File: src/rtl/lt24_frame_scanner.sv
// lt24_frame_scanner
//   Raster pixel source for the LT24 display path. Walks every (x, y) of a
//   frame, produces an RGB565 test pattern for each pixel and hands it to the
//   downstream write driver over a valid/ready handshake. After the last pixel
//   it idles for HOLDOFF cycles before it can start another frame.
//
// Ports
//   clock       system clock, rising edge
//   reset       asynchronous, active-high
//   enable      starts a frame (sampled only in IDLE)
//   patternSel  pattern select, latched at frame start
//   fgColour    foreground RGB565, latched at frame start
//   pixelReady  downstream accepts the current pixel
//   pixelWrite  pixel valid
//   xAddr/yAddr coordinates of the current pixel
//   pixelData   RGB565 for (xAddr, yAddr)
//   frameStart  pulse in the first SCAN cycle
//   frameDone   pulse in the cycle after the last transfer
//   busy        high in SCAN and HOLD
module lt24_frame_scanner #(
  parameter int X_WIDTH    = 8,
  parameter int Y_WIDTH    = 9,
  parameter int X_MAX      = 239,
  parameter int Y_MAX      = 319,
  parameter int HOLDOFF    = 1000,
  parameter int HOLD_WIDTH = 20
) (
  input  logic               clock,
  input  logic               reset,
  input  logic               enable,
  input  logic [1:0]         patternSel,
  input  logic [15:0]        fgColour,
  input  logic               pixelReady,
  output logic               pixelWrite,
  output logic [X_WIDTH-1:0] xAddr,
  output logic [Y_WIDTH-1:0] yAddr,
  output logic [15:0]        pixelData,
  output logic               frameStart,
  output logic               frameDone,
  output logic               busy
);

  typedef enum logic [1:0] {IDLE, SCAN, HOLD} state_t;

  state_t                state;
  logic [HOLD_WIDTH-1:0] holdCnt;
  logic [1:0]            patLat;
  logic [15:0]           colLat;

  logic xfer, xLast, yLast;
  assign xfer  = pixelWrite & pixelReady;
  assign xLast = (xAddr == X_WIDTH'(X_MAX));
  assign yLast = (yAddr == Y_WIDTH'(Y_MAX));

  always_ff @(posedge clock or posedge reset) begin
    if (reset) begin
      state      <= IDLE;
      holdCnt    <= '0;
      patLat     <= '0;
      colLat     <= '0;
      pixelWrite <= 1'b0;
      xAddr      <= '0;
      yAddr      <= '0;
      frameStart <= 1'b0;
      frameDone  <= 1'b0;
      busy       <= 1'b0;
    end else begin
      frameStart <= 1'b0;
      frameDone  <= 1'b0;
      case (state)
        IDLE: begin
          if (enable) begin
            patLat     <= patternSel;
            colLat     <= fgColour;
            xAddr      <= '0;
            yAddr      <= '0;
            pixelWrite <= 1'b1;
            frameStart <= 1'b1;
            busy       <= 1'b1;
            state      <= SCAN;
          end
        end
        SCAN: begin
          // Coordinates only move on an accepted pixel; a stall holds them.
          if (xfer) begin
            if (!xLast) begin
              xAddr <= xAddr + X_WIDTH'(1);
            end else begin
              xAddr <= '0;
              if (!yLast) begin
                yAddr <= yAddr + Y_WIDTH'(1);
              end else begin
                yAddr      <= '0;
                pixelWrite <= 1'b0;
                frameDone  <= 1'b1;
                holdCnt    <= '0;
                state      <= HOLD;
              end
            end
          end
        end
        HOLD: begin
          if (holdCnt == HOLD_WIDTH'(HOLDOFF - 1)) begin
            busy  <= 1'b0;
            state <= IDLE;
          end else begin
            holdCnt <= holdCnt + HOLD_WIDTH'(1);
          end
        end
        default: state <= IDLE;
      endcase
    end
  end

  // Upper coordinate bits used by the patterns: xh = x[7:3], yh = y[8:3],
  // taken through a shift so narrower address widths still elaborate.
  logic [4:0]  xh;
  logic [5:0]  yh;
  logic [15:0] patData;
  assign xh = 5'(16'(xAddr) >> 3);
  assign yh = 6'(16'(yAddr) >> 3);

  always_comb begin
    patData = '0;
    case (patLat)
      2'd0: patData = colLat;
      2'd1: patData = {{5{xh[4]}}, {6{xh[3]}}, {5{xh[2]}}};
      2'd2: patData = (xh[1] ^ yh[1]) ? colLat : 16'h0000;
      2'd3: patData = {xh, yh, xh};
      default: patData = '0;
    endcase
  end

  // Forced to zero outside SCAN so reset and idle present a clean bus.
  assign pixelData = pixelWrite ? patData : 16'h0000;

endmodule
File: config.mk
export PLATFORM = ihp-sg13g2
export DESIGN_NAME = lt24_frame_scanner
export DESIGN_NICKNAME = d
export VERILOG_FILES = /design/src/rtl/lt24_frame_scanner.sv
export SDC_FILE = /design/constraint.sdc
export NUM_CORES = 1
export LEC_CHECK = 0
export BUFFER_PORTS_ARGS = -buffer_cell sg13g2_buf_2
export CAP_MARGIN = 20
export CORE_ASPECT_RATIO = 2
export CORE_MARGIN = 30
export CORE_UTILIZATION = 56
export CTS_BUF_LIST = sg13g2_buf_16
export DETAILED_ROUTE_END_ITERATION = 10
export PLACE_DENSITY = 0.81
export SLEW_MARGIN = 20
export SYNTH_ARGS = -nofsm -noshare
export SYNTH_HDL_FRONTEND = slang
export SYNTH_SLANG_ARGS = --single-unit
File: constraint.sdc
create_clock -name clock -period 1.5 [get_ports clock]
set_input_delay 0 -clock clock [delete_from_list [all_inputs] [get_ports clock]]
set_output_delay 0 -clock clock [all_outputs]
set_load 0.05 [all_outputs]
==> out/qor.yml, run 1 <==
clock_skew_ns: 0.006528
dp_hpwl_mm: 10.34
pwr_density_cell_nw_per_um2: 881.9
fmax_ghz: 0.7088
grt_setup_unrepaired: "no"
ys_warn_count: 1
io_pins: 59
synth.net_count: 354
syn-cell-area_um2: 5853
cp_top_family: "buffers and inverters"
worstPathRequired_ns: 1.50
cpPeakStageDelay_ns: 0.20
reg2reg_to: "holdCnt[8]$_DFFE_PP0P_"
worst-path-buf-inv: 3
clk_latency_ns: 0.21
rows: 38
reg2reg_depth: 7
tapCellCount: 0
grt_pass1_wl_mm: 21.69
grt_pass1_vias: 3007
fillers: 421
worstReg2RegStart: "holdCnt[8]$_DFFE_PP0P_"
clock-root-buffer: "buf_16"
regArea_um2: 2988
highest_layer: "Metal5"
cpMostUsedCell: "buf_2"
multi_input_area_um2: 2654
ant_nets: 0
mostFrequentLayoutCell: "buf_2"
r2r_setup_slack_ns: 0.13
utilization_pct: 74.42
areaGrowthSynthToFinish_pct: 31.49
grt_use_total_pct: 7.339
antenna_found_initial: 0
p_leak_uw: 0.2321
die_w_um: 132.3
portBuffers: 58
maxCapViolations: 0
final_cell_mix: "buf_2, dfrbpq_1, buf_1"
layout_min_cycle_time_ns: 1.411
hold_class: "input pin to flop"
syn_avg_cell_area_um2: 17.63
diodes: 0
end_kind: "primary output"
max-slew-margin-rel_pct: 89.62
crit_path_top_delay_cell: "buf_1"
htreeDepth: 4
fin_crit_sh_pct: 94.06
die_area_um2: 27060
initial_core_util_pct: 56.60
holdPathEnd: "colLat[15]$_DFFE_PP0P_"
path_clk_slew_ns: 0.02
path_cells: "buf_2, xnor2_1, a21oi_1, buf_1, a221oi_1, nor2_1, buf_2"
drt-total-wl_mm: 14.38
clock_path_buffers: 2
drv_slew: 0
place_congestion: 0.5336
drc: 0
clock_sinks: 61
status: "complete, but fails checks"
irDropWorstVdd_mv: 11.96
coreArea_um2: 10340
violations: "fanout limit"
cp-start-kind: "flop"
setup_viol_count_final: 0
drtIter0Drc: 263
wl_per_cell_um: 31.19
dr_wl_metal4_mm: 1.081
via_count: 3155
firstDrtPassIters: 4
fin_nets: 482
worstHoldStart: "fgColour[15]"
whs_path_depth: 2
worst_slew_pin_slew_ns: 0.2603
synth.distinct_cells: 29
hold_ws_ns: 0.01843
gr-total-overflow: 0
cts_tree: "done"
finalHoldViolations: 0
syn_inst: 332
grt_max_degree: 17
vias_per_cell: 6.844
route.metal3.wl_mm: 4.970
cts_made_buffers: 17
path_class: "flop to primary output"
drive_gt1_share_pct: 18.87
finalSetupTns_ns: 0
ys_seq_elements: 61
metal2_length_mm: 8.296
arrival_ns: 1.41
worst-path-max-fanout: 7
die_h_um: 204.6
drv_fanout: 1
seq_area_frac_synth_pct: 51.05
==> logic make-up after synthesis <==
| kind of cell | count (synthesis) | synth area share [%] |
|---|---|---|
| mux | 29 | 8.990 |
| buf+inv | 31 | 3.596 |
| flops | 61 | 51.05 |
| compound gates | 60 | 11.72 |
| xor+xnor | 11 | 2.728 |
| simple gates | 140 | 21.92 |
==> layout make-up <==
| class | count | share of cell area [%] |
|---|---|---|
| clock buffers | 17 | 10.02 |
| flip-flops and latches | 61 | 38.83 |
| repair buffers | 122 | 15.18 |
| multi-input cells | 240 | 34.49 |
| inverters | 18 | 1.273 |
| clock inverters | 3 | 0.2122 |
==> worst max-delay path by stage <==
| stage | start | end | slack [ns] | cells after the start |
|---|---|---|---|---|
| after detailed placement | holdCnt[1]$_DFFE_PP0P_ | holdCnt[8]$_DFFE_PP0P_ | 0.07 | 7 |
| after global placement | holdCnt[1]$_DFFE_PP0P_ | holdCnt[17]$_DFFE_PP0P_ | 0.12 | 6 |
| after global routing | xAddr[1]$_DFFE_PP0P_ | yAddr[8]$_DFFE_PP0P_ | 0.006 | 5 |
| after CTS | xAddr[4]$_DFFE_PP0P_ | pixelData[10] | 0.03 | 7 |
| final | xAddr[4]$_DFFE_PP0P_ | pixelData[14] | 0.09 | 7 |
| after floorplan | xAddr[0]$_DFFE_PP0P_ | yAddr[4]$_DFFE_PP0P_ | 0.11 | 5 |
==> through the flow <==
stage | instances | instance area, um2 | total power, uW | setup slack (ns)
after global placement | 421 | 6595 | 4427 | 0.1169
after global routing | 461 | 7697 | 7016 | 0.006393
final | 461 | 7697 | 6787 | 0.08907
after CTS | 458 | 7660 | 6742 | 0.03167
after floorplan | 332 | 5853 | 3967 | 0.1068
after detailed placement | 421 | 6595 | 4466 | 0.07246
==> power breakdown <==
| group | total, uW | internal [uW] | switching, uW |
|---|---|---|---|
| logic | 1640 | 578 | 1060 |
| registers | 2930 | 2720 | 214 |
| clock network | 2220 | 1640 | 585 |
| total | 6790 | 4930 | 1860 |
==> state kept, by name, indices dropped and copies added, names as in the netlist <==
signal / cells
patLat: 2
holdCnt: 20
pixelWrite: 1
colLat: 16
frameDone: 1
state: 2
busy: 1
yAddr: 9
xAddr: 8
frameStart: 1
==> cells in the mapped netlist <==
library cell  instances  area share (%)
dfrbpq_1             61              51
nor2_1               33             4.1
mux2_1               29             9.0
nand3_1              28             4.3
a221oi_1             19             4.7
inv_1                18             1.7
nand2_1              18             2.2
a21oi_1              17             2.6
o21ai_1              12             1.9
nor3_1               11             1.7
a21o_1                9             2.0
and2_1                9             1.4
nand4_1               9             1.7
xnor2_1               9             2.2
and4_1                6             1.5
buf_1                 6            0.74
buf_2                 6            0.93
nand2b_1              6            0.93
nor2b_1               4            0.62
nor4_1                4            0.74
a22oi_1               3            0.56
and3_1                3            0.65
or3_1                 3            0.65
nand3b_1              2            0.43
or2_1                 2            0.31
xor2_1                2            0.50
buf_4                 1            0.25
nor3_2                1            0.28
nor4_2                1            0.37
==> timing repair <==
action                     CTS  global route
setup buffers                0             3
gates resized for setup      0             4
hold buffers                17             0
hold endpoints to repair    17             0
setup endpoints to repair    0            31
==> layer usage <==
layer | track usage, % | vias up
Metal1 | - | 1525
Metal2 | 22.25 | 1479
Metal3 | 8.602 | 149
Metal5 | 0 | -
Metal4 | 0.1871 | 2
Note: power is estimated with default switching activity, not from simulation.
==> inputs of run 2 (changes only) <==
--- a/constraint.sdc
+++ b/constraint.sdc
@@ -3,2 +3,2 @@
 set_output_delay 0 -clock clock [all_outputs]
-set_load 0.05 [all_outputs]
+set_load 0.01 [all_outputs]
==> out/qor.yml, run 2 (same netlist as run 1, synthesis figures left out) <==
fin_crit_sh_pct: 92.88
fillers: 411
drt-total-wl_mm: 14.16
maxCapViolations: 0
clock-root-buffer: "buf_16"
cts_made_buffers: 17
largest_reg_flops: 20
pwr_density_cell_nw_per_um2: 833.1
io_pins: 59
initial_core_util_pct: 56.60
end_kind: "flop"
worst_slew_pin_slew_ns: 0.2741
grt_pass1_vias: 2893
cts_tree: "done"
worst-path-max-fanout: 8
mostFrequentLayoutCell: "buf_2"
clock_skew_ns: 0.008071
fin_nets: 479
diodes: 0
grt_use_total_pct: 7.165
clock_path_buffers: 2
cp-start-kind: "flop"
portBuffers: 58
antenna_found_initial: 0
finalHoldViolations: 0
layout_min_cycle_time_ns: 1.393
wl_per_cell_um: 30.91
fmax_ghz: 0.7178
irDropWorstVdd_mv: 3.960
path_clk_slew_ns: 0.02
die_w_um: 132.3
p_leak_uw: 0.2336
dp_hpwl_mm: 10.30
clk_latency_ns: 0.21
finalSetupTns_ns: 0
largest-register: "holdCnt"
internal_power_uw: 4907
areaGrowthSynthToFinish_pct: 31.09
hold_class: "input pin to flop"
drv_slew: 0
dp_cells: 418
path_class: "flop to flop"
setup_viol_count_final: 0
worstPathRequired_ns: 1.58
comb_power_share_pct: 19.5
rows: 38
die_h_um: 204.6
max-slew-margin-rel_pct: 89.07
via_count: 3138
grt_setup_unrepaired: "no"
top_regs: "holdCnt x20, colLat x16, yAddr x9"
vias_per_cell: 6.852
gr-total-overflow: 0
p_switching_uw: 1486
instances_no_fill: 458
sw_frac_of_total_pct: 23.24
final_cell_mix: "buf_2, dfrbpq_1, buf_1"
coreArea_um2: 10340
grt_pass1_wl_mm: 21.19
status: "complete, but fails checks"
multi_input_area_um2: 2660
violations: "fanout limit"
drive_gt1_share_pct: 19.00
power.share.clock_pct: 34.6
place_congestion: 0.5316
drc: 0
hold_ws_ns: 0.009852
grt_max_degree: 17
regArea_um2: 2988
die_area_um2: 27060
drv_fanout: 1
firstDrtPassIters: 4
ant_nets: 0
htreeDepth: 4
clock_sinks: 61
drtIter0Drc: 220
pwr-share-seq_pct: 45.9
tapCellCount: 0
arrival_ns: 1.48
==> run 2: cell count changes in the layout (fill, tap and decap cells not counted), sizes merged <==
cell,previous run,this run
buf,122,119
==> run 2: worst paths after layout <==
path | startpoint | to | slack, ns | depth (start not counted)
max in group asynchronous | reset | colLat[0]$_DFFE_PP0P_ | 0.89 | 4
min in group asynchronous | reset | holdCnt[6]$_DFFE_PP0P_ | 0.15 | 2
max reg2reg | holdCnt[17]$_DFFE_PP0P_ | holdCnt[17]$_DFFE_PP0P_ | 0.11 | 6
max | holdCnt[17]$_DFFE_PP0P_ | holdCnt[17]$_DFFE_PP0P_ | 0.11 | 6
min | fgColour[0] | colLat[0]$_DFFE_PP0P_ | 0.01 | 2
min reg2reg | busy$_DFFE_PP0P_ | busy$_DFFE_PP0P_ | 0.32 | 2
==> run 2: critical path, stage by stage, from the launching register on <==
cell and delay (ns):
dfrbpq_1 0.21, nor4_1 0.20, and3_1 0.24, a21o_1 0.25
buf_1 0.19, or3_1 0.12, nand3_1 0.07
==> run 2: routing by layer <==
metal | global-route usage (%) | share of wire [%] | vias to the layer above | wire length [um]
Metal3 | 8.537 | 35 | 135 | 5001
Metal4 | 0.1361 | 4.6 | 0 | 645
Metal2 | 21.59 | 60 | 1487 | 8510
Metal1 | - | - | 1516 | -
Metal5 | 0 | 0 | - | 0
==> run 2: what timing repair did <==
action / CTS / global route
hold buffers: 17 / 0
setup buffers: 0 / 3
endpoints found under the setup margin: 0 / 16
hold endpoints to repair: 17 / 0
gates resized for setup: 0 / 1
==> run 2: area by class of cell <==
| class | count | share of cell area, % |
|---|---|---|
| sequential | 61 | 38.95 |
| multi-input combinational | 240 | 34.67 |
| timing repair buffer | 119 | 14.85 |
| clock buffer | 17 | 10.05 |
| inverter | 18 | 1.277 |
| clock inverter | 3 | 0.2128 |
==> run 2: power by group through the flow <==
stage	Sequential (uW)	Combinational, uW	Clock [uW]
floorplan	2910	671	0
global placement	2900	1130	0
detailed placement	2920	1160	0
CTS	2920	1210	2230
global route	2960	1350	2290
finish	2930	1250	2210
==> run 2: through the flow <==
step	worst slack [ns]	utilization (%)	total power [uW]	instance area, um2
global route	0.02953	74.19	6601	7673
finish	0.1069	74.19	6392	7673
floorplan	0.2217	-	3583	5853
detailed placement	0.08173	63.61	4086	6579
global placement	0.1217	63.61	4039	6579
CTS	0.01744	73.91	6354	7644
==> inputs of run 3 (changes only) <==
- clock period: 1.5 -> 1.4 ns (I/O delays scaled with it)
==> out/qor.yml, run 3 (same netlist as run 1, synthesis figures left out) <==
firstDrtPassIters: 4
pwr_density_cell_nw_per_um2: 891.0
drc: 0
cpPeakStageDelay_ns: 0.23
hold_class: "input pin to flop"
via_count: 3268
grt_use_total_pct: 7.633
ant_nets: 0
worst_slew_pin_slew_ns: 0.2727
drv_slew: 0
clock_path_buffers: 2
place_congestion: 0.5301
vias_per_cell: 6.968
path_class: "flop to primary output"
die_area_um2: 27060
top_regs: "holdCnt x20, colLat x16, yAddr x9"
diodes: 0
maxCapViolations: 0
highest_layer: "Metal4"
drv_fanout: 1
rows: 38
fin_crit_sh_pct: 99.66
worstHoldStart: "pixelReady"
cts_made_buffers: 17
antenna_found_initial: 0
fmax_ghz: 0.7167
pwr-share-seq_pct: 45.3
arrival_ns: 1.40
coreArea_um2: 10340
setup_viol_count_final: 0
die_h_um: 204.6
metal2_length_mm: 8.672
cp-start-kind: "flop"
dr_wl_metal4_mm: 1.306
finalHoldViolations: 0
p_leak_uw: 0.2333
wl_per_cell_um: 32.08
clk_latency_ns: 0.21
setup.worst_path.start: "xAddr[4]$_DFFE_PP0P_"
dp_hpwl_mm: 10.31
clock_skew_ns: 0.007557
worst-path-max-fanout: 7
max-slew-margin-rel_pct: 89.13
final_cell_mix: "buf_2, dfrbpq_1, buf_1"
p_switching_uw: 1649
path_clk_slew_ns: 0.02
sw_frac_of_total_pct: 23.77
end_kind: "primary output"
worstPathRequired_ns: 1.40
cts_tree: "done"
htreeDepth: 4
drt-total-wl_mm: 15.04
die_w_um: 132.3
layout_min_cycle_time_ns: 1.395
largest-register: "holdCnt"
grt_pass1_vias: 3073
grt_pass1_wl_mm: 22.38
clock_sinks: 61
tapCellCount: 0
grt_setup_unrepaired: "yes"
finalSetupTns_ns: 0
power.share.clock_pct: 34.6
comb_power_share_pct: 20.2
route.metal3.wl_mm: 5.065
initial_core_util_pct: 56.60
grt_max_degree: 17
internal_power_uw: 5288
areaGrowthSynthToFinish_pct: 33.01
violations: "fanout limit"
largest_reg_flops: 20
drive_gt1_share_pct: 19.62
fillers: 387
fin_nets: 490
utilization_pct: 75.28
portBuffers: 58
mostFrequentLayoutCell: "buf_2"
clock-root-buffer: "buf_16"
path_cells: "buf_4, xnor2_1, a21oi_2, buf_2, a221oi_1, nor2_1, buf_2"
drtIter0Drc: 289
gr-total-overflow: 0
irDropWorstVdd_mv: 5.332
status: "complete, but fails checks"
io_pins: 59
worstReg2RegStart: "holdCnt[0]$_DFFE_PP0P_"
cpMostUsedCell: "buf_2"
crit_path_top_delay_cell: "a221oi_1"
-- run 3: repair_timing --
item | CTS | global route
setup buffers | 0 | 4
resized for setup | 3 | 8
hold endpoints to repair | 17 | 1
cloned | 0 | 0
endpoints found under the setup margin | 2 | 30
pin swaps | 0 | 7
hold buffers | 17 | 1
-- run 3: power by group through the flow --
stage	logic (uW)	registers, uW	clock network [uW]
2_1_floorplan	719	3120	0
3_3_place_gp	1220	3110	0
3_5_place_dp	1250	3130	0
4_1_cts	1330	3120	2390
5_1_grt	1510	3170	2480
6_report	1400	3140	2400
-- run 3: final cells by class --
type                    count  area, um2  share of cell area (%)
repair buffers            130       1239                   15.92
inverters                  18      97.98                   1.258
multi-input cells         240       2673                   34.33
clock buffers              17      771.1                   9.904
clock inverters             3      16.33                  0.2097
flip-flops and latches     61       2988                   38.38
-- run 3: final timing paths --
| path | to | slack (ns) | cells past startpoint |
|---|---|---|---|
| setup / recovery | pixelData[11] | 0.005 | 7 |
| hold / removal | xAddr[1]$_DFFE_PP0P_ | 0.10 | 4 |
| setup reg to reg | holdCnt[9]$_DFFE_PP0P_ | 0.08 | 8 |
| hold reg to reg | busy$_DFFE_PP0P_ | 0.31 | 2 |
| max in group asynchronous | colLat[3]$_DFFE_PP0P_ | 0.81 | 4 |
| min in group asynchronous | holdCnt[10]$_DFFE_PP0P_ | 0.11 | 2 |
-- run 3: stage by stage --
step | setup slack [ns] | hold WS (ns) | area (um2) | power (uW) | std cells
after floorplan | 0.1217 | 0.1292 | 5853 | 3839 | 332
after global placement | 0.1011 | 0.1906 | 6635 | 4333 | 427
after detailed placement | 0.03654 | 0.1936 | 6635 | 4380 | 427
after CTS | 0.003556 | 0.005828 | 7706 | 6845 | 464
after global routing | -0.03648 | 0.09689 | 7786 | 7167 | 469
final | 0.004715 | 0.1023 | 7786 | 6937 | 469
-- run 3: per-layer routing --
metal	vias to the layer above	track usage (%)
Metal2	1546	22.37
Metal1	1536	-
Metal4	0	1.004
Metal3	186	8.916
Metal5	-	0
-- run 3: critical path, delay by kind of cell, from the launching register on --
kind	cells	cell delay, ns
AO/OA/AOI/OAI	2	0.35
XOR/XNOR	1	0.14
buffers and inverters	3	0.39
flip-flops	1	0.20
AND/OR/NAND/NOR	1	0.11
